===== config.mk =====
export PLATFORM = asap7
export DESIGN_NAME = easy_fifo_axis_rr_arb_flat
export DESIGN_NICKNAME = d
export VERILOG_FILES = /design/src/rtl/easy_fifo_pkg.sv /design/src/rtl/easy_fifo_axis_rr_arb_if.sv /design/src/rtl/easy_fifo_axis_out_reg.sv /design/src/rtl/easy_fifo_axis_rr_arb.sv /design/src/flat_wrapper.sv
export SDC_FILE = /design/constraint.sdc
export NUM_CORES = 1
export LEC_CHECK = 0
export ABC_CLOCK_PERIOD_IN_PS = 162
export BUFFER_PORTS_ARGS = -buffer_cell BUFx3_ASAP7_75t_R
export CORE_MARGIN = 1
export CORE_UTILIZATION = 27
export CORNER = BC
export DETAILED_ROUTE_END_ITERATION = 16
export PLACE_DENSITY = 0.64
export SETUP_SLACK_MARGIN = 5.0
export SLEW_MARGIN = 10
export SYNTH_ARGS = -nofsm -noshare
export SYNTH_HDL_FRONTEND = slang
export SYNTH_SLANG_ARGS = --single-unit

===== constraint.sdc =====
# times in ps, capacitances in fF
create_clock -name clk -period 162 [get_ports clk]
set_input_delay 40.5 -clock clk [delete_from_list [all_inputs] [get_ports clk]]
set_output_delay 40.5 -clock clk [all_outputs]
set_load 0.5 [all_outputs]

===== src/rtl/easy_fifo_pkg.sv =====
// Shared types and the round-robin search used by the AXIS arbiter.
// rr_pick scans up to 16 requesters starting at ptr and wrapping at n.
package easy_fifo_pkg;

   typedef enum logic {
      ARB_IDLE = 1'b0,
      ARB_LOCK = 1'b1
   } arb_state_t;

   localparam int unsigned RR_MAX_SRC = 16;

   typedef struct packed {
      logic       found;
      logic [3:0] idx;
   } rr_pick_t;

   function automatic rr_pick_t rr_pick(input logic [RR_MAX_SRC-1:0] req,
                                        input logic [3:0]            ptr,
                                        input int unsigned           n);
      rr_pick_t    res;
      int unsigned j;
      res = '0;
      for (int unsigned k = 0; k < RR_MAX_SRC; k++) begin
         // ptr < n, so one subtraction is enough to wrap
         j = 32'(ptr) + k;
         if (j >= n) j = j - n;
         if (!res.found && (k < n) && req[j[3:0]]) begin
            res.found = 1'b1;
            res.idx   = j[3:0];
         end
      end
      return res;
   endfunction

endpackage


===== src/rtl/easy_fifo_axis_rr_arb_if.sv =====
// AXI-Stream bundle for the N-to-1 arbiter: N source channels in, one tagged channel out.
// slave is the arbiter's view; master is the view of whatever drives sources and sinks.
interface easy_fifo_axis_rr_arb_if #(
   parameter int DWIDTH = 32,
   parameter int N_SRC  = 4
);
   localparam int IDW = $clog2(N_SRC);

   logic [N_SRC*DWIDTH-1:0] s_axis_tdata;
   logic [N_SRC-1:0]        s_axis_tvalid;
   logic [N_SRC-1:0]        s_axis_tlast;
   logic [N_SRC-1:0]        s_axis_tready;
   logic [DWIDTH-1:0]       m_axis_tdata;
   logic                    m_axis_tvalid;
   logic                    m_axis_tlast;
   logic [IDW-1:0]          m_axis_tid;
   logic                    m_axis_tready;

   modport slave (
      input  s_axis_tdata, s_axis_tvalid, s_axis_tlast, m_axis_tready,
      output s_axis_tready, m_axis_tdata, m_axis_tvalid, m_axis_tlast, m_axis_tid
   );

   modport master (
      output s_axis_tdata, s_axis_tvalid, s_axis_tlast, m_axis_tready,
      input  s_axis_tready, m_axis_tdata, m_axis_tvalid, m_axis_tlast, m_axis_tid
   );

endinterface


===== src/rtl/easy_fifo_axis_out_reg.sv =====
// Single-entry registered AXIS slot (data, last, tid, valid).
// slot_free_o says a new beat may be loaded this cycle.
module easy_fifo_axis_out_reg #(
   parameter int DWIDTH = 32,
   parameter int IDW    = 2
) (
   input  logic              clk,
   input  logic              rst,
   input  logic              load_i,
   input  logic [DWIDTH-1:0] data_i,
   input  logic              last_i,
   input  logic [IDW-1:0]    tid_i,
   input  logic              ready_i,
   output logic              valid_o,
   output logic [DWIDTH-1:0] data_o,
   output logic              last_o,
   output logic [IDW-1:0]    tid_o,
   output logic              slot_free_o
);

   logic              valid_q;
   logic [DWIDTH-1:0] data_q;
   logic              last_q;
   logic [IDW-1:0]    tid_q;

   assign slot_free_o = ~valid_q | ready_i;

   always_ff @(posedge clk or negedge rst) begin
      if (!rst) begin
         valid_q <= 1'b0;
         data_q  <= '0;
         last_q  <= 1'b0;
         tid_q   <= '0;
      end else if (load_i) begin
         valid_q <= 1'b1;
         data_q  <= data_i;
         last_q  <= last_i;
         tid_q   <= tid_i;
      end else if (ready_i) begin
         valid_q <= 1'b0;
      end
   end

   assign valid_o = valid_q;
   assign data_o  = data_q;
   assign last_o  = last_q;
   assign tid_o   = tid_q;

endmodule


===== src/rtl/easy_fifo_axis_rr_arb.sv =====
// Packet-atomic N-to-1 AXIS arbiter feeding one registered output slot.
// A grant is held from arbitration until the granted source's tlast beat is accepted.
//
//   state    | meaning
//   ARB_IDLE | no grant; choose a winner among valid sources
//   ARB_LOCK | grant held; forward beats from the granted source
module easy_fifo_axis_rr_arb
   import easy_fifo_pkg::*;
#(
   parameter  int DWIDTH      = 32,
   parameter  int N_SRC       = 4,
   parameter  int ROUND_ROBIN = 1,
   localparam int IDW         = $clog2(N_SRC)
) (
   input  logic                    clk,
   input  logic                    rst,
   easy_fifo_axis_rr_arb_if.slave  axis,
   output logic                    busy
);

   arb_state_t        state_q, state_d;
   logic [IDW-1:0]    ptr_q, ptr_d;
   logic [IDW-1:0]    grant_q, grant_d;
   logic [N_SRC-1:0]  tready;
   logic              slot_free;
   logic              load;
   rr_pick_t          pick;

   logic [DWIDTH-1:0] g_data;
   logic              g_valid;
   logic              g_last;

   logic              m_valid;
   logic [DWIDTH-1:0] m_data;
   logic              m_last;
   logic [IDW-1:0]    m_tid;

   assign g_data  = axis.s_axis_tdata[grant_q*DWIDTH +: DWIDTH];
   assign g_valid = axis.s_axis_tvalid[grant_q];
   assign g_last  = axis.s_axis_tlast[grant_q];

   // fixed priority is the same search anchored at index 0
   assign pick = rr_pick(RR_MAX_SRC'(axis.s_axis_tvalid),
                         (ROUND_ROBIN != 0) ? 4'(ptr_q) : 4'd0,
                         N_SRC);

   always_ff @(posedge clk or negedge rst) begin
      if (!rst) begin
         state_q <= ARB_IDLE;
         ptr_q   <= '0;
         grant_q <= '0;
      end else begin
         state_q <= state_d;
         ptr_q   <= ptr_d;
         grant_q <= grant_d;
      end
   end

   always_comb begin
      state_d = state_q;
      ptr_d   = ptr_q;
      grant_d = grant_q;
      tready  = '0;
      load    = 1'b0;
      case (state_q)
         ARB_IDLE: begin
            if (pick.found) begin
               grant_d = IDW'(pick.idx);
               state_d = ARB_LOCK;
            end
         end
         ARB_LOCK: begin
            tready[grant_q] = slot_free;
            if (g_valid && slot_free) begin
               load = 1'b1;
               if (g_last) begin
                  state_d = ARB_IDLE;
                  ptr_d   = (grant_q == IDW'(N_SRC-1)) ? '0 : grant_q + IDW'(1);
               end
            end
         end
         default: state_d = ARB_IDLE;
      endcase
   end

   easy_fifo_axis_out_reg #(
      .DWIDTH (DWIDTH),
      .IDW    (IDW)
   ) u_out_reg (
      .clk         (clk),
      .rst         (rst),
      .load_i      (load),
      .data_i      (g_data),
      .last_i      (g_last),
      .tid_i       (grant_q),
      .ready_i     (axis.m_axis_tready),
      .valid_o     (m_valid),
      .data_o      (m_data),
      .last_o      (m_last),
      .tid_o       (m_tid),
      .slot_free_o (slot_free)
   );

   assign axis.s_axis_tready = tready;
   assign axis.m_axis_tvalid = m_valid;
   assign axis.m_axis_tdata  = m_data;
   assign axis.m_axis_tlast  = m_last;
   assign axis.m_axis_tid    = m_tid;
   assign busy               = (state_q == ARB_LOCK);

endmodule


===== src/flat_wrapper.sv =====
// flat-port wrapper written by rule: the top's interface ports become plain ports
module easy_fifo_axis_rr_arb_flat import easy_fifo_pkg::*;
#(
   parameter  int DWIDTH      = 32,
   parameter  int N_SRC       = 4,
   parameter  int ROUND_ROBIN = 1,
   localparam int IDW         = $clog2(N_SRC)
)
  (clk, rst, busy, axis_s_axis_tdata, axis_s_axis_tvalid, axis_s_axis_tlast, axis_m_axis_tready, axis_s_axis_tready, axis_m_axis_tdata, axis_m_axis_tvalid, axis_m_axis_tlast, axis_m_axis_tid);
  easy_fifo_axis_rr_arb_if #(.DWIDTH(DWIDTH), .N_SRC(N_SRC)) axis_i ();
  input  logic clk;
  input  logic rst;
  output logic busy;
  input wire logic [$bits(axis_i.s_axis_tdata)-1:0] axis_s_axis_tdata;
  input wire logic [$bits(axis_i.s_axis_tvalid)-1:0] axis_s_axis_tvalid;
  input wire logic [$bits(axis_i.s_axis_tlast)-1:0] axis_s_axis_tlast;
  input wire logic [$bits(axis_i.m_axis_tready)-1:0] axis_m_axis_tready;
  output wire logic [$bits(axis_i.s_axis_tready)-1:0] axis_s_axis_tready;
  output wire logic [$bits(axis_i.m_axis_tdata)-1:0] axis_m_axis_tdata;
  output wire logic [$bits(axis_i.m_axis_tvalid)-1:0] axis_m_axis_tvalid;
  output wire logic [$bits(axis_i.m_axis_tlast)-1:0] axis_m_axis_tlast;
  output wire logic [$bits(axis_i.m_axis_tid)-1:0] axis_m_axis_tid;
  assign axis_i.s_axis_tdata = axis_s_axis_tdata;
  assign axis_i.s_axis_tvalid = axis_s_axis_tvalid;
  assign axis_i.s_axis_tlast = axis_s_axis_tlast;
  assign axis_i.m_axis_tready = axis_m_axis_tready;
  assign axis_s_axis_tready = axis_i.s_axis_tready;
  assign axis_m_axis_tdata = axis_i.m_axis_tdata;
  assign axis_m_axis_tvalid = axis_i.m_axis_tvalid;
  assign axis_m_axis_tlast = axis_i.m_axis_tlast;
  assign axis_m_axis_tid = axis_i.m_axis_tid;
  easy_fifo_axis_rr_arb #(.DWIDTH(DWIDTH), .N_SRC(N_SRC), .ROUND_ROBIN(ROUND_ROBIN)) u_core (.clk(clk), .rst(rst), .axis(axis_i), .busy(busy));
endmodule

===== asap7_excerpts/config.mk =====
# From asap7/config.mk (excerpt)
# A value set with ?= is a default, which the design's own settings replace.
export DONT_USE_CELLS          = *x1p*_ASAP7* *xp*_ASAP7*
export DONT_USE_CELLS          += SDF* ICG*
export MIN_ROUTING_LAYER       ?= M2
export MIN_CLK_ROUTING_LAYER   ?= M4
export MAX_ROUTING_LAYER       ?= M7

===== asap7_excerpts/tech.lef =====
# From asap7/lef/asap7_tech_1x_201209.lef (excerpt)
LAYER M2
  TYPE ROUTING ;
  DIRECTION HORIZONTAL ;
  WIDTH 0.018 ;
  PITCH 0.045 0.036 ;
END M2
LAYER M3
  TYPE ROUTING ;
  DIRECTION VERTICAL ;
  PITCH 0.036 ;
  WIDTH 0.018 ;
END M3
LAYER M4
  TYPE ROUTING ;
  DIRECTION HORIZONTAL ;
  PITCH 0.048 ;
  WIDTH 0.024 ;
END M4
LAYER M5
  TYPE ROUTING ;
  DIRECTION VERTICAL ;
  PITCH 0.048 ;
  WIDTH 0.024 ;
END M5
LAYER M6
  TYPE ROUTING ;
  DIRECTION HORIZONTAL ;
  PITCH 0.064 ;
  WIDTH 0.032 ;
END M6
LAYER M7
  TYPE ROUTING ;
  DIRECTION VERTICAL ;
  PITCH 0.064 ;
  WIDTH 0.032 ;
  TYPE ROUTING ;
  DIRECTION VERTICAL ;
END M7
# From asap7/lef/asap7sc7p5t_28_R_1x_220121a.lef (excerpt)
SITE asap7sc7p5t
  CLASS CORE ;
  SIZE 0.054 BY 0.270 ;
END asap7sc7p5t

===== asap7_excerpts/setRC.tcl =====
# From asap7/setRC.tcl (excerpt)
# Resistance in kohm and capacitance in fF, per um of wire. Final timing uses extracted values instead.
set_layer_rc -layer M2 -resistance 4.62311E-02 -capacitance 1.84542E-01
set_layer_rc -layer M3 -resistance 3.63251E-02 -capacitance 1.53955E-01
set_layer_rc -layer M4 -resistance 2.03083E-02 -capacitance 1.89434E-01
set_layer_rc -layer M5 -resistance 1.93005E-02 -capacitance 1.71593E-01
set_layer_rc -layer M6 -resistance 1.18619E-02 -capacitance 1.76146E-01
set_layer_rc -layer M7 -resistance 1.25311E-02 -capacitance 1.47030E-01
set_wire_rc -signal -resistance 3.23151E-02 -capacitance 1.73323E-01
set_wire_rc -clock -resistance 5.13971E-02 -capacitance 1.44549E-01

===== asap7_excerpts/cells.lib =====
/* Parts of the Liberty data used for synthesis and timing (excerpt, values as in the source). It
   holds, for a selection of cell families, the type with the most total area after synthesis of the
   first run. Some cells of the worst setup path after layout of the first run are included. Delay
   tables are given for some arcs of that path. Further tables are examples, with their first few
   index points only. Units and nominal conditions, the same in each file, are given once.
   Everything else is left out. */
/* asap7/lib/NLDM/asap7sc7p5t_AO_RVT_FF_nldm_211120.lib.gz */
library (asap7sc7p5t_AO_RVT_FF_nldm_211120) {
  delay_model : table_lookup;
  capacitive_load_unit (1,ff);
  leakage_power_unit : "1pW";
  time_unit : "1ps";
  voltage_unit : "1V";
  input_threshold_pct_fall : 50;
  input_threshold_pct_rise : 50;
  nom_temperature : 0;
  nom_voltage : 0.77;
  output_threshold_pct_fall : 50;
  output_threshold_pct_rise : 50;
  slew_lower_threshold_pct_fall : 10;
  slew_lower_threshold_pct_rise : 10;
  slew_upper_threshold_pct_fall : 90;
  slew_upper_threshold_pct_rise : 90;
  operating_conditions (PVT_0P77V_0C) {
    process : 1;
    temperature : 0;
    voltage : 0.77;
  }
  power_lut_template (power_template_7x7_x1) {
    variable_1 : input_transition_time;
    variable_2 : total_output_net_capacitance;
  }
  cell (AOI211x1_ASAP7_75t_R) {
    area : 0.17496;
    leakage_power () {
      value : 49.4074;
    }
    pin (Y) {
      direction : output;
      function : "(!A1 * !B * !C) + (!A2 * !B * !C)";
      internal_power () {
        related_pin : "C";
        when : "(!A1 * !A2 * !B)";
        rise_power (power_template_7x7_x1) {
          index_1 ("5, 10");
          index_2 ("0.72, 1.44");
          values ( \
            "0.29135, 0.29643", \
            "0.284851, 0.288301" \
          );
        }
      }
    }
    pin (A1) {
      direction : input;
      capacitance : 0.91577;
    }
    pin (A2) {
      direction : input;
      capacitance : 0.997;
    }
    pin (B) {
      direction : input;
      capacitance : 0.975073;
    }
    pin (C) {
      direction : input;
      capacitance : 1.05968;
    }
  }
}
/* asap7/lib/NLDM/asap7sc7p5t_INVBUF_RVT_FF_nldm_220122.lib.gz */
library (asap7sc7p5t_INVBUF_RVT_FF_nldm_211120) {
  lu_table_template (delay_template_7x7_x1) {
    variable_1 : input_net_transition;
    variable_2 : total_output_net_capacitance;
  }
  cell (BUFx6f_ASAP7_75t_R) {
    area : 0.1458;
    pin (Y) {
      direction : output;
      function : "A";
      timing () {
        related_pin : "A";
        timing_sense : positive_unate;
        timing_type : combinational;
        cell_fall (delay_template_7x7_x1) {
          index_1 ("5, 10, 20, 40, 80, 160, 320");
          index_2 ("2.88, 5.76, 11.52, 23.04, 46.08, 92.16, 184.32");
          values ( \
            "11.6621, 13.293, 16.0337, 20.8956, 30.1405, 48.369, 84.7359", \
            "13.3651, 14.9841, 17.745, 22.5971, 31.841, 50.0699, 86.4332", \
            "16.4406, 18.0847, 20.795, 25.6444, 34.9128, 53.1437, 89.5148", \
            "20.8547, 22.59, 25.426, 30.38, 39.6808, 57.9089, 94.2168", \
            "27.0463, 28.9333, 31.9833, 37.1106, 46.4456, 64.7215, 101.006", \
            "35.7222, 37.8226, 41.1084, 46.4533, 55.8543, 74.0139, 110.301", \
            "48.2373, 50.5824, 54.2681, 60.1279, 69.7688, 87.9994, 124.265" \
          );
        }
      }
    }
    pin (A) {
      direction : input;
      capacitance : 1.33316;
    }
  }
}
/* asap7/lib/NLDM/asap7sc7p5t_OA_RVT_FF_nldm_211120.lib.gz */
library (asap7sc7p5t_OA_RVT_FF_nldm_211120) {
  cell (OAI21x1_ASAP7_75t_R) {
    area : 0.11664;
    leakage_power () {
      value : 91.5746;
    }
    pin (Y) {
      direction : output;
      function : "(!A1 * !A2) + (!B)";
    }
    pin (A1) {
      direction : input;
      capacitance : 1.23921;
    }
    pin (A2) {
      direction : input;
      capacitance : 1.07892;
    }
    pin (B) {
      direction : input;
      capacitance : 1.37889;
    }
  }
}
/* asap7/lib/NLDM/asap7sc7p5t_SIMPLE_RVT_FF_nldm_211120.lib.gz */
library (asap7sc7p5t_SIMPLE_RVT_FF_nldm_250407) {
  lu_table_template (delay_template_7x7) {
    variable_1 : input_net_transition;
    variable_2 : total_output_net_capacitance;
  }
  cell (NOR2x1_ASAP7_75t_R) {
    area : 0.08748;
    pin (Y) {
      direction : output;
      function : "(!A * !B)";
      timing () {
        related_pin : "B";
        timing_sense : negative_unate;
        timing_type : combinational;
        cell_rise (delay_template_7x7) {
          index_1 ("5, 10, 20, 40, 80, 160, 320");
          index_2 ("0.72, 1.44, 2.88, 5.76, 11.52, 23.04, 46.08");
          values ( \
            "5.97304, 7.93538, 11.7201, 19.1487, 33.8854, 63.3077, 122.093", \
            "7.35075, 9.4301, 13.2457, 20.7021, 35.4657, 64.9064, 123.721", \
            "9.11875, 11.9025, 16.3684, 23.8618, 38.6546, 68.128, 126.977", \
            "11.4874, 15.1058, 20.9371, 30.0901, 45.1159, 74.5354, 133.43", \
            "14.5919, 19.3293, 27.0275, 39.0425, 57.5385, 87.6138, 146.398", \
            "18.7822, 24.9336, 34.8863, 50.7146, 75.1764, 112.421, 172.605", \
            "24.3169, 32.3296, 45.2711, 65.9873, 98.0907, 147.468, 222.148" \
          );
        }
      }
    }
    pin (A) {
      direction : input;
      capacitance : 1.08944;
    }
    pin (B) {
      direction : input;
      capacitance : 1.10419;
    }
  }
  cell (OR3x2_ASAP7_75t_R) {
    area : 0.10206;
    pin (Y) {
      direction : output;
      function : "(A) + (B) + (C)";
      timing () {
        related_pin : "A";
        timing_sense : positive_unate;
        timing_type : combinational;
        cell_fall (delay_template_7x7) {
          index_1 ("5, 10, 20, 40, 80, 160, 320");
          index_2 ("1.44, 2.88, 5.76, 11.52, 23.04, 46.08, 92.16");
          values ( \
            "22.7368, 25.6574, 30.3851, 38.3175, 52.4881, 79.5631, 133.181", \
            "23.9562, 26.8677, 31.597, 39.5291, 53.6926, 80.7688, 134.41", \
            "26.8068, 29.7121, 34.4338, 42.3575, 56.557, 83.638, 137.268", \
            "32.2855, 35.246, 39.9826, 47.9098, 62.1098, 89.1965, 142.821", \
            "40.2805, 43.2826, 48.1743, 56.2906, 70.7073, 97.8667, 151.453", \
            "52.152, 55.3652, 60.4281, 68.5809, 82.9737, 110.359, 164.051", \
            "70.3984, 73.9392, 79.4132, 87.9408, 102.48, 129.606, 183.379" \
          );
        }
      }
    }
    pin (A) {
      direction : input;
      capacitance : 0.654571;
    }
    pin (B) {
      direction : input;
      capacitance : 0.613134;
    }
    pin (C) {
      direction : input;
      capacitance : 0.643408;
    }
  }
}
/* asap7/lib/NLDM/asap7sc7p5t_SEQ_RVT_FF_nldm_220123.lib */
library (asap7sc7p5t_SEQ_RVT_FF_nldm_220123) {
  power_lut_template (passive_power_template_7x1) {
    variable_1 : input_transition_time;
  }
  cell (DFFASRHQNx1_ASAP7_75t_R) {
    area : 0.37908;
    leakage_power () {
      value : 190.671;
    }
    pin (QN) {
      direction : output;
      function : "IQN";
    }
    pin (CLK) {
      direction : input;
      capacitance : 0.503152;
      internal_power () {
        when : "(!D * !RESETN * !SETN * !QN)";
        rise_power (passive_power_template_7x1) {
          index_1 ("5, 10");
          values ( \
            "0.3345, 0.32966" \
          );
        }
      }
    }
    pin (D) {
      direction : input;
      capacitance : 0.623429;
    }
    pin (RESETN) {
      direction : input;
      capacitance : 0.802909;
    }
    pin (SETN) {
      direction : input;
      capacitance : 1.16446;
    }
    ff (IQN,IQNN) {
      clear : "!SETN";
      clocked_on : "CLK";
      next_state : "!D";
      preset : "!RESETN";
    }
  }
}

# Yosys cells after proc, flatten, opt, wreduce, memory -nomap -nowiden

Cells that the tools add are included.

RAM bits: 0
Input port bits: 139
Latch bits: 0
Memories kept: 0
ROM bits: 0
Flip-flop bits (word level): 41
Logic and storage cells: 74
Output and inout bits: 41

Eq/ne operators: 1
$lt $le $gt $ge: 10
Div/mod/pow operators: 0
Bitwise logic cells: 4
Shift operators: 1
Multiply operators: 0
Mux-type cells: 32
Reductions and logical operators: 11
$add $sub $neg: 8

Operators with widths:

| cell                                                               | count |
|---|---|
| indexed part select 128 x 8 -> 32 bit                              | 1 |
| greater-or-equal comparator 32 x 3 -> 1 bit, second input constant | 3 |
| less-than comparator 4 x 5 -> 1 bit, second input constant         | 4 |
| two-way mux 4 bit                                                  | 5 |
| two-way mux 5 bit                                                  | 4 |
| binary-select mux 1 bit (select 4 bit)                             | 4 |
| two-way mux 1 bit                                                  | 14 |
| subtractor 4 x 3 -> 4 bit, second input constant                   | 3 |
| adder 2 x 2 -> 3 bit, second input constant                        | 2 |
| logical AND 1 bit                                                  | 5 |
| bitwise AND 4 bit                                                  | 1 |
| binary-select mux 1 bit (select 2 bit)                             | 2 |
| subtractor 2 x 3 -> 4 bit, second input constant                   | 1 |
| adder 2 x 1 -> 3 bit, second input constant                        | 1 |
| greater-or-equal comparator 2 x 3 -> 1 bit, second input constant  | 1 |
| logical NOT 1 bit                                                  | 3 |
| less-than comparator 2 x 3 -> 1 bit, second input constant         | 1 |
| AND reduction 3 bit                                                | 1 |
| adder 2 x 1 -> 2 bit, second input constant                        | 1 |
| demux 1 bit (select 2 bit)                                         | 1 |
| equality test 2 bit, second input constant                         | 1 |
| greater-or-equal comparator 2 x 1 -> 1 bit, second input constant  | 1 |
| two-way mux 2 bit                                                  | 1 |
| NOT 1 bit                                                          | 2 |
| 4 further kinds                                                    | 4 |

# Logic depth before layout (Yosys ltp)

Gate-level depths: netlist of the first run.

Depth in word-level cells: 16
Depth in mapped cells: 8
Mapped depth without buffers: 5

# Modules after synthesis

Synthesis of the first run repeated with hierarchy kept, for this count alone.

Cell total of the unflattened synthesis: 428
Area, all modules: 48.624 µm²

Modules (own cells, without submodules):

| module                 | area each (µm²) | cells an instance | instances | seq. area each (µm²) |
|---|---|---|---|---|
| easy_fifo_axis_rr_arb  | 25.690          | 275               | 1         | 1.895 |
| easy_fifo_axis_out_reg | 22.934          | 153               | 1         | 13.647 |

# Worst setup path before layout of the first run

No wires, ideal clock.

Path kind: register to register
From: register u_core.u_out_reg.valid_q (netlist: u_core.u_out_reg.valid_o)
To: register u_core.u_out_reg.tid_q[1] (netlist: u_core.u_out_reg.tid_o[1])
Required time: 147.3 ps
Library setup time: 14.7 ps
Slack: -20.4 ps
Path buffers: 2
Period minus slack after synthesis: 182.4 ps
Stages on the path, launching flop included: 8
Arrival time: 167.7 ps
Path through: DFFASRHQNx1 > NOR2x1 > OR3x1 > OA22x2 > BUFx12f > BUFx12f > NAND2x1 > OA21x2

Cells in the longest elaborated chain, start to end: 5

RTL lines:

| element                | line                         | text |
|---|---|---|
| start, declared        | easy_fifo_axis_out_reg.sv:21 | `logic valid_q;` |
| start signal, assigned | easy_fifo_axis_out_reg.sv:30 | `valid_q <= 1'b0;` |
| start signal, assigned | easy_fifo_axis_out_reg.sv:35 | `valid_q <= 1'b1;` |
| start signal, assigned | easy_fifo_axis_out_reg.sv:40 | `valid_q <= 1'b0;` |
| NOT 1 bit              | easy_fifo_axis_out_reg.sv:26 | `assign slot_free_o = ~valid_q \| ready_i;` |
| OR 1 bit               | easy_fifo_axis_out_reg.sv:26 |  |
| logical AND 1 bit      | easy_fifo_axis_rr_arb.sv:74  | `if (g_valid && slot_free) begin` |
| two-way mux 1 bit      | easy_fifo_axis_rr_arb.sv:74  |  |
| two-way mux 1 bit      | easy_fifo_axis_rr_arb.sv:65  | `case (state_q)` |
| end signal, assigned   | easy_fifo_axis_out_reg.sv:38 | `tid_q <= tid_i;` |
| end, declared          | easy_fifo_axis_out_reg.sv:24 | `logic [IDW-1:0] tid_q;` |

No other way between the ends.
A chain may end at the register's enable or synchronous reset.

# Worst setup path in the final report of the first run

From: register u_core.grant_q[0]
To: output axis_s_axis_tready[2]

Cells in the longest elaborated chain, start to end: 6
Elaborated cells between the ends (all ways): 7
Those cells by class: order compare (2); mux (3); bitwise (1); reduce/logical (1)

RTL lines:

| element                                                                                                                 | line                        | text |
|---|---|---|
| start, declared                                                                                                         | easy_fifo_axis_rr_arb.sv:23 | `logic [IDW-1:0] grant_q, grant_d;` |
| start signal, assigned                                                                                                  | easy_fifo_axis_rr_arb.sv:55 | `grant_q <= grant_d;` |
| less-than comparator 2 x 3 -> 1 bit (implied by the code) or greater-or-equal comparator 2 x 1 -> 1 bit (tied branches) | easy_fifo_axis_rr_arb.sv:73 | `tready[grant_q] = slot_free;` |
| logical AND 1 bit (implied by the code)                                                                                 | easy_fifo_axis_rr_arb.sv:73 |  |
| two-way mux 1 bit (implied by the code)                                                                                 | easy_fifo_axis_rr_arb.sv:73 |  |
| demux 1 bit (select 2 bit) (*)                                                                                          | easy_fifo_axis_rr_arb.sv:73 |  |
| bitwise AND 4 bit (no source line) (*)                                                                                  | --                          |  |
| two-way mux 4 bit (*)                                                                                                   | easy_fifo_axis_rr_arb.sv:65 |  |
| end, declared                                                                                                           | flat_wrapper.sv:18          | `output wire logic [$bits(axis_i.s_axis_tready)-1:0] axis_s_axis_tready;` |

Every way passes the cells marked *; elsewhere a longest branch is shown, timed or not.

# Cells and area after synthesis of the first run, for the excerpt's cell types

Cells by type:

| library cell                  | count | area of all instances (µm²) |
|---|---|---|
| DFFASRHQNx1                   | 41    | 15.542 |
| AOI211x1                      | 32    | 5.599 |
| OAI21x1                       | 34    | 3.966 |
| NOR2x1                        | 6     | 0.525 |
| BUFx6f                        | 2     | 0.292 |
| OR3x2                         | 1     | 0.102 |
| types not in the excerpt (23) | 278   | 23.649 |
| all cells                     | 394   | 49.674 |

# Worst setup path after layout of the first run, arc by arc

With extracted wires. A load is pins plus wire; the timer also models wire resistance, so a delay can differ from the table's value at that load.

Path kind: register to output
Launch clock arrival: 42.6 ps

Arc by arc:

| library cell | pins      | transitions  | wire delay to the input (ps) | slew at the input (ps) | fanout | load (fF) | cell delay (ps) |
|---|---|---|---|---|---|---|---|
| DFFASRHQNx1  | CLK to QN | rise to rise | 0.0                          | 20.2                   | 4      | 3.07      | 51.1 |
| INVx1        | A to Y    | rise to fall | 0.3                          | 28.9                   | 2      | 1.43      | 11.3 |
| OR3x2        | A to Y    | fall to fall | 0.1                          | 13.9                   | 2      | 2.32      | 26.7 |
| BUFx6f       | A to Y    | fall to fall | 0.3                          | 12.8                   | 3      | 3.37      | 14.4 |
| NOR2x1       | B to Y    | fall to rise | 0.4                          | 6.6                    | 1      | 0.98      | 7.1 |
| BUFx3        | A to Y    | rise to rise | 0.1                          | 9.4                    | 1      | 0.65      | 12.0 |

Arrival time: 166.4 ps
Required time: 121.5 ps
Slack: -44.9 ps

==> results of run 1 <==
[per-layer routing]
metal	vias up	part of all wire
M1	1769	-
M2	2437	0.39
M3	304	0.44
M4	99	0.096
M5	0	0.074
M6	0	0
M7	-	0
[layout make-up]
class,instances,share of cell area
Inverter,78,0.0456
Tap cell,98,0.0375
Tie cell,41,0.0235
Clock buffer,7,0.0128
Clock inverter,1,0.00115
Multi-Input combinational cell,244,0.364
Timing Repair Buffer,235,0.311
Sequential cell,41,0.204
[cells in the mapped netlist (all sizes together)]
cell,count
AND2,2
AND4,1
AO21,38
AO221,1
AO32,1
AOI21,4
AOI211,32
BUF,30
DFFASRHQN,41
INV,78
NAND2,41
NOR2,6
NOR3,2
OA21,6
OA211,33
OA22,2
OAI21,34
OR2,34
OR3,3
OR4,3
TIEHI,1
XOR2,1
[layout by cell type (no fill, tap or decap), types with 2 or more instances in the layout]
cell type,n
NAND2x2,4
OA21x2,6
OA211x2,33
BUFx4f,3
NOR2x1,6
BUFx4,6
INVx2,4
NAND2x1,37
OR3x1,2
OR4x1,3
BUFx3,201
OAI21x1,34
OR2x2,33
OA22x2,2
AO21x1,7
INVx1,74
BUFx12f,11
BUFx12,2
AOI21x1,4
AOI211x1,32
AO21x2,31
DFFASRHQNx1,41
TIEHIx1,41
BUFx6f,19
[cell families (layout without fill, tap and decap cells)]
family | count (synthesis) | count (layout) | share of synthesized area
AO/OA/AOI/OAI | 151 | 151 | 0.379
XOR/XNOR | 1 | 1 | 0.00323
buffers and inverters | 108 | 321 | 0.138
AND/OR/NAND/NOR | 92 | 92 | 0.166
other | 1 | 41 | 0.000881
flip-flops | 41 | 41 | 0.313
[sequential cells by signal, summed over array words and instances (netlist names)]
| signal | flops |
|---|---|
| u_core.u_out_reg.data_o | 32 |
| u_core.grant_q | 2 |
| u_core.ptr_q | 2 |
| u_core.u_out_reg.tid_o | 2 |
| u_core.busy | 1 |
| u_core.u_out_reg.last_o | 1 |
| u_core.u_out_reg.valid_o | 1 |
[through the flow]
stage,cells,setup slack (ps),hold WS (ps),setup TNS [ps],utilization
finish,745,-44.9,5.67,-1352,0.427
floorplan,434,-20.0,23.6,-707,-
CTS,742,-46.0,6.67,-1258,0.423
detailed placement,712,-30.6,48.1,-854,0.390
global route,745,-52.7,5.44,-1587,0.427
global placement,712,-28.6,48.2,-800,0.390
[critical path, cell delays in order (launching register included)]
cell and delay, ps:
DFFASRHQNx1 51, INVx1 11, OR3x2 27, BUFx6f 14, NOR2x1 7, BUFx3 12
[power breakdown]
part / internal [W] / switching, W / leakage (nW) / total, W
sequential: 0.000686 / 0.0000789 / 4.80 / 0.000765
clock: 0.000161 / 0.000132 / 0.902 / 0.000293
combinational: 0.00170 / 0.00135 / 38.1 / 0.00306
total: 0.00255 / 0.00156 / 43.8 / 0.00412
[final timing paths]
| path | to | cells after the start |
|---|---|---|
| worst max-delay path | axis_s_axis_tready[2] | 5 |
| worst min-delay path | u_core.u_out_reg.data_o[11] | 1 |
| worst max register to register | u_core.u_out_reg.data_o[14] | 8 |
| worst min register to register | u_core.u_out_reg.data_o[24] | 2 |
| max in group asynchronous | u_core.grant_q[0] | 1 |
| min in group clk | u_core.u_out_reg.valid_o | 3 |
[timing repair]
action | in CTS | in global routing
setup endpoints to repair | 46 | 48
pin swaps | 10 | 11
setup buffers | 11 | 3
gates cloned | 11 | 1
resized for setup | 55 | 10
==> flow_metrics.tcl, run 1 <==
set metrics [dict create \
    status "finished with violations" \
    violations "setup timing" \
    period_needed_ps 207 \
    tritoncts "built" \
    fillerInstances 882 \
    synth_area_um2 49.7 \
    coreArea_um2 179 \
    grt_pass1_wl_mm 2.32 \
    grt_max_degree 42 \
    clock-sinks 41 \
    grt-ovfl-total 0 \
    cap_viol_max_count 0 \
    cts.path.max_buffers 2 \
    rows 49 \
    startpoint_type "flop" \
    crit_required_ps 122 \
    wire_per_inst_um 1.98 \
    finalWorstSetupSlack_ps -44.9 \
    antenna_cells 0 \
    routed_via_density 6.19 \
    die_w_um 15.6 \
    critPathMaxFanout 4 \
    vias 4609 \
    skew_ps 3.26 \
    die_area_um2 242 \
    drv_slew 0 \
    ctsHoldBuffers 0 \
    nets 785 \
    routedLengthm2_um 568 \
    avgSynthCellArea_um2 0.126 \
    hold_viol 0 \
    fin_area_um2 76.2 \
    clkTransAtPathRegs_ps 20 \
    crit_path_end_kind "primary output" \
    cts-root-buf "BUFx4" \
    grtUsagem4 0.0238 \
    synth.top_cell.area_share 0.313 \
    power.leakage_nw 43.8 \
    synth_top_area_cell "DFFASRHQNx1" \
    numCtsBuffers 5 \
    peakVddDrop_uv 12900 \
    critical_path_class "reg -> out" \
    placed_cell_area_um2 69.7 \
    dieHeight_um 15.6 \
    fmax_ghz 4.83 \
    yosys_warnings 1 \
    clock_latency_ps 43 \
    rsz0062_at_grt "yes" \
    power_density_nw_per_um2 54000 \
    synth.distinct_cells 29 \
    power_w 0.00412 \
    drive_above_1_share 0.560 \
    area_delta_synth_final_pct 53.4 \
    r2r-start "u_core.grant_q[1]" \
    synth_area_leaders "DFFASRHQNx1 31%, AOI211x1 11%, OAI21x1 8.0%" \
    finalCritPeriodShare 1.28 \
    crit_start "u_core.grant_q[0]" \
    drc 0 \
    use_m3 0.144 \
    drt_wl_total_mm 1.47 \
    synth-seq-cells 41 \
    start_util 0.278 \
    portBuffers 179 \
    hpwlAfterDp_mm 1.08 \
    wl_m4_um 142 \
    grt_use_total 0.0744 \
    ios 180 \
    ys_seq_area_frac 0.313 \
    seq_area_um2 15.5 \
    crit_arrival_ps 166 \
    wl_m3_um 652 \
    syn_inst 394 \
    setup_viol 45 \
    place_congestion 0.553 \
    rrSetupSlack_ps -37 \
    grt_pass1_vias 4667 \
    detail_route.first_pass.iterations 4 \
    cts-htree-levels 2 \
    tightest_slew_ps 105 \
    postRouteAntennaNets 0 \
    multiInputGateArea_um2 27.8 \
    hp-class "in -> async" \
    use_m2 0.164 \
    drtIter0Drc 70 \
    busiest_layer "M2" \
    slew_headroom 0.673 \
]
No activity file was read; power rests on OpenSTA's default activity.
==> run 2: changes to the inputs <==
Settings changed: ABC_AREA set to 1, PLACE_DENSITY 0.64 to 0.65.
==> run 2 against run 1 <==
Register-to-register slack got worse by 15 ps. Setup slack got worse by 6.9 ps. Global-route usage is 0.19 points higher. The run still ends with setup timing unresolved. Highest routed layer unchanged.
==> flow_metrics.tcl, run 2 <==
set metrics [dict create \
    status "finished with violations" \
    violations "setup timing" \
    netlist_top_cells_count "75 x OAI21x1, 64 x AO22x1, 45 x INVx1" \
    grt_pass1_wl_mm 2.19 \
    drt_wl_total_mm 1.39 \
    critPathMaxFanout 6 \
    area_delta_synth_final_pct 66.6 \
    hold_ws_ps 4.08 \
    ctsHoldBuffers 0 \
    grt_pass1_vias 4368 \
    r2r-end "u_core.u_out_reg.data_o[12]" \
    yosys_warnings 1 \
    numCtsBuffers 5 \
    synth_area_leaders "DFFASRHQNx1 35%, OAI21x1 20%, AO22x1 19%" \
    power_density_nw_per_um2 56300 \
    avgSynthCellArea_um2 0.140 \
    die_w_um 14.9 \
    fmax_ghz 4.68 \
    grt-ovfl-total 0 \
    hpwlAfterDp_mm 1.07 \
    drv_slew 0 \
    synth.distinct_cells 26 \
    clock_latency_ps 43 \
    grt_max_degree 42 \
    p_comb_frac 0.755 \
    cap_viol_max_count 0 \
    ios 180 \
    clkTransAtPathRegs_ps 19 \
    cp_top_family "buffers and inverters" \
    tightest_slew_ps 111 \
    cpPeakStageDelay_ps 44 \
    swShare 0.416 \
    wire_per_inst_um 1.94 \
    grt_use_total 0.0763 \
    setup_viol 47 \
    p_seq_frac 0.187 \
    synth.top_cell.area_share 0.348 \
    startpoint_type "flop" \
    antenna_cells 0 \
    p_clk_frac 0.058 \
    drc 0 \
    synth_flop_cell "DFFASRHQNx1" \
    rsz0062_at_grt "yes" \
    routedLengthm2_um 500 \
    clock-sinks 41 \
    synth_area_um2 44.6 \
    cp_common_cell "BUFx6f" \
    crit_arrival_ps 242 \
    detail_route.first_pass.iterations 3 \
    dieHeight_um 14.9 \
    vias 4391 \
    crit_buf_inv 6 \
    final_common_cell "BUFx3" \
    ys_seq_area_frac 0.348 \
    skew_ps 2.63 \
    synth.most_common_cell "OAI21x1" \
    final_cell_mix "251 x BUFx3, 75 x OAI21x1, 64 x AO22x1" \
    synth_top_area_cell "DFFASRHQNx1" \
    crit_path_end_kind "flop" \
    start_util 0.275 \
    wl_m4_um 122 \
    p_switching_w 0.00174 \
    postRouteAntennaNets 0 \
    die_area_um2 221 \
    p_int_w 0.00245 \
    crit_required_ps 191 \
    tritoncts "built" \
    rrSetupSlack_ps -52 \
    portBuffers 179 \
    finalCritPeriodShare 1.32 \
    rows 47 \
    syn_inst 319 \
    period_needed_ps 214 \
    place_congestion 0.552 \
    r2r-start "u_core.grant_q[0]" \
    cts-htree-levels 2 \
    drtIter0Drc 63 \
    nets 759 \
    coreArea_um2 162 \
    power.leakage_nw 40.4 \
    synth-seq-cells 41 \
    hold_viol 0 \
    largest_reg_flops 32 \
    slowest_stage "DFFASRHQNx1" \
    finalWorstSetupSlack_ps -51.9 \
    cts.path.max_buffers 2 \
    r2r_cells 11 \
    slew_headroom 0.653 \
    final.setup.tns_ps -1973 \
    routed_via_density 6.14 \
    cts-root-buf "BUFx4" \
    crit_chain "BUFx6f -> BUFx3 -> NOR2x2 -> BUFx4f -> AOI22x1 -> AOI21x1 -> BUFx6f -> BUFx6f -> BUFx12f -> OAI21x1 -> OAI21x1" \
    peakVddDrop_uv 11300 \
    critical_path_class "reg -> reg" \
    ys_async_sr_fraction 1.00 \
    hp-class "in -> async" \
    drive_above_1_share 0.510 \
    wl_m3_um 673 \
]
==> run 2: metrics by stage <==
stage               area (um^2)  cells  worst slack [ps]   util  total power [W]
floorplan                  46.9    359             -21.6      -          0.00264
global placement           67.8    661             -18.8  0.417          0.00337
detailed placement         67.8    661             -19.4  0.417          0.00340
CTS                        72.2    692             -52.5  0.445          0.00404
global route               74.4    715             -57.7  0.458          0.00436
finish                     74.4    715             -51.9  0.458          0.00419
==> run 2: worst max-delay path by stage <==
stage / startpoint / endpoint / slack (ps) / depth (start not counted)
after floorplan: u_core.grant_q[1] / u_core.ptr_q[0] / -22 / 7
after CTS: u_core.grant_q[1] / axis_s_axis_tready[1] / -53 / 6
after detailed placement: u_core.grant_q[0] / u_core.u_out_reg.data_o[9] / -19 / 8
final: u_core.grant_q[0] / u_core.u_out_reg.data_o[12] / -52 / 11
after global placement: u_core.grant_q[0] / u_core.u_out_reg.data_o[9] / -19 / 8
after global routing: u_core.grant_q[0] / u_core.u_out_reg.data_o[2] / -58 / 11
==> run 2: area by class of cell <==
type / count / area, um^2
tie cells: 41 / 1.79
multi-input cells: 208 / 25.0
well taps: 94 / 2.74
clock buffers: 6 / 0.685
fillers: 800 / 88.0
flip-flops and latches: 41 / 15.5
inverters: 47 / 2.22
repair buffers: 276 / 26.2
clock inverters: 2 / 0.160
==> run 2: timing repair <==
item / CTS / global route
setup endpoints to repair: 47 / 71
setup buffers: 18 / 23
hold endpoints to repair: 0 / 0
gates resized for setup: 30 / 1
gates cloned: 5 / 0
pin swaps: 10 / 4
==> run 2: cell families after synthesis <==
kind of cell              count (synthesis)  share of synthesized area
other                                     1                   0.000980
DFF                                      41                      0.348
buffers and inverters                    69                      0.106
and+or+nand+nor                          48                      0.107
xor gates and xnor gates                  2                    0.00719
AOI/OAI and AO/OA                       158                      0.431
==> run 2: power by group through the flow <==
stage	Sequential (W)	Combinational (W)	Clock [W]
floorplan	0.000818	0.00182	0
global placement	0.000810	0.00256	0
detailed placement	0.000813	0.00258	0
CTS	0.000802	0.00299	0.000249
global route	0.000795	0.00330	0.000259
finish	0.000783	0.00316	0.000243
==> run 2: worst reg2reg max path: stages, from the launching register on <==
cell         delay, ps
DFFASRHQNx1         44
BUFx6f              19
BUFx3               17
NOR2x2               9
BUFx4f              16
AOI22x1             12
AOI21x1             19
BUFx6f              18
BUFx6f              15
BUFx12f             15
OAI21x1             10
OAI21x1              7
==> run 2: layer usage <==
metal  track usage  vias up  share of wire
M1               -     1678              -
M2           0.162     2328           0.36
M3           0.153      281           0.48
M4          0.0238      104          0.088
M5          0.0338        0          0.067
M6               0        0              0
M7               0        -              0
==> run 3: changes to the inputs <==
Settings changed: CELL_PAD_IN_SITES_DETAIL_PLACEMENT set to 1, CELL_PAD_IN_SITES_GLOBAL_PLACEMENT set to 1, PLACE_DENSITY 0.65 to 0.78.
==> run 3 against run 2 <==
The run still ends with setup timing unresolved. Worst hold slack improved by 0.18 ps. Sequential share of layout area is 0.57 points lower. Routed wire length up 13%. Count of clock-buffer cells in the layout is the same. Clock skew decreased by 0.46 ps. Die area unchanged. First-iteration DRC count increased by 13%. Register-to-register slack gained 13 ps. Total power rose by 5.5%. Setup slack better by 0.89 ps. Clock power increased by 2%. Flip-flop and latch count stayed put. Highest routed layer unchanged.
==> flow_metrics.tcl, run 3 (synthesized netlist as in run 2, its figures left out) <==
set metrics [dict create \
    r2r-end "u_core.u_out_reg.data_o[17]" \
    cts-htree-levels 2 \
    drc 0 \
    tightest_slew_ps 107 \
    rrSetupSlack_ps -39 \
    start_util 0.275 \
    area_delta_synth_final_pct 71.4 \
    p_comb_frac 0.766 \
    grt_pass1_wl_mm 2.36 \
    use_m2 0.176 \
    r2r_cells 10 \
    cp_common_cell "BUFx6f" \
    cap_viol_max_count 0 \
    place_congestion 0.549 \
    portBuffers 179 \
    crit_buf_inv 3 \
    largest_reg_flops 32 \
    grt_pass1_vias 4553 \
    hp-class "in -> async" \
    slew_headroom 0.665 \
    drt_wl_total_mm 1.57 \
    hold_viol 0 \
    clock-sinks 41 \
    numCtsBuffers 5 \
    cts-root-buf "BUFx4" \
    wl_m3_um 782 \
    peakVddDrop_uv 11000 \
    rows 47 \
    violations "setup timing" \
    die_area_um2 221 \
    p_seq_frac 0.178 \
    use_m3 0.174 \
    wire_per_inst_um 2.18 \
    clkTransAtPathRegs_ps 18 \
    finalWorstSetupSlack_ps -51.0 \
    placed_cell_area_um2 68.5 \
    detail_route.first_pass.iterations 3 \
    clock_latency_ps 43 \
    wl_m4_um 137 \
    drv_slew 0 \
    period_needed_ps 213 \
    die_w_um 14.9 \
    final_cell_mix "248 x BUFx3, 75 x OAI21x1, 64 x AO22x1" \
    drtIter0Drc 71 \
    fin_area_um2 76.5 \
    cpPeakStageDelay_ps 44 \
    busiest_layer "M2" \
    skew_ps 2.17 \
    vias 4480 \
    crit_chain "BUFx6f -> AND2x4 -> BUFx6f -> OA211x2 -> BUFx3" \
    power_density_nw_per_um2 57800 \
    finalCritPeriodShare 1.31 \
    setup_viol 47 \
    coreArea_um2 162 \
    grt-ovfl-total 0 \
    grtUsagem4 0.0261 \
    p_switching_w 0.00181 \
    nets 768 \
    startpoint_type "flop" \
    hpwlAfterDp_mm 1.25 \
    routedLengthm2_um 554 \
    cp_top_family "flip-flops" \
    cts.path.max_buffers 2 \
    crit_arrival_ps 172 \
    critPathMaxFanout 5 \
    crit_path_end_kind "primary output" \
    fmax_ghz 4.70 \
    postRouteAntennaNets 0 \
    critical_path_class "reg -> out" \
    stdcell_count 723 \
    p_int_w 0.00261 \
    grt_max_degree 42 \
    dieHeight_um 14.9 \
    dp_cells 668 \
    swShare 0.409 \
    grt_use_total 0.0844 \
    crit_start "u_core.grant_q[0]" \
    power.leakage_nw 42.7 \
    drive_above_1_share 0.523 \
    crit_required_ps 122 \
    ios 180 \
    tritoncts "built" \
    slowest_stage "DFFASRHQNx1" \
    routed_via_density 6.20 \
    antenna_cells 0 \
    rsz0062_at_grt "yes" \
    final_common_cell "BUFx3" \
    status "finished with violations" \
    p_clk_frac 0.056 \
    r2r-start "u_core.grant_q[1]" \
]
## run 3: how the worst max path moves through the flow
stage                                       end  slack, ps  cells past startpoint
after floorplan                 u_core.ptr_q[0]        -22                      7
after global placement          u_core.ptr_q[1]        -12                      8
after detailed placement        u_core.ptr_q[1]        -17                      8
after CTS                 axis_s_axis_tready[0]        -51                      5
after global routing      axis_s_axis_tready[0]        -57                      5
final                     axis_s_axis_tready[0]        -51                      5
## run 3: area by class of cell
class                   instances  area (um^2)
clock buffers                   6        0.744
clock inverters                 1       0.0729
fillers                      1122         85.9
inverters                      47         2.20
multi-input cells             208         25.2
flip-flops and latches         41         15.5
well taps                      94         2.74
tie cells                      41         1.79
repair buffers                285         28.1
## run 3: stage by stage
stage               hold WS [ps]   util  setup TNS (ps)  total power (W)  setup WS (ps)
finish                      4.26  0.471           -1610          0.00442          -51.0
global route                4.03  0.471           -1865          0.00458          -56.9
CTS                         7.06  0.453           -1408          0.00419          -51.5
detailed placement          38.0  0.422            -516          0.00347          -16.5
global placement            37.6  0.422            -383          0.00342          -12.3
floorplan                   23.6      -            -775          0.00264          -21.6
## run 3: power groups by stage
| stage | logic [W] | clock network (W) | registers (W) |
|---|---|---|---|
| after CTS | 0.00313 | 0.000252 | 0.000808 |
| final | 0.00338 | 0.000248 | 0.000787 |
| after global placement | 0.00261 | 0 | 0.000813 |
| after floorplan | 0.00182 | 0 | 0.000818 |
| after detailed placement | 0.00266 | 0 | 0.000817 |
| after global routing | 0.00352 | 0.000264 | 0.000797 |
## run 3: repair_timing
item	in CTS	in global routing
pin swaps	22	13
cloned	4	0
resized for setup	46	9
hold buffers	0	0
setup endpoints to repair	47	70
setup buffers	19	26
## run 3: routing by layer
layer | up-vias | share of wire
M1 | 1695 | -
M2 | 2386 | 0.35
M3 | 296 | 0.50
M4 | 103 | 0.087
M5 | 0 | 0.063
M6 | 0 | 0
M7 | - | 0
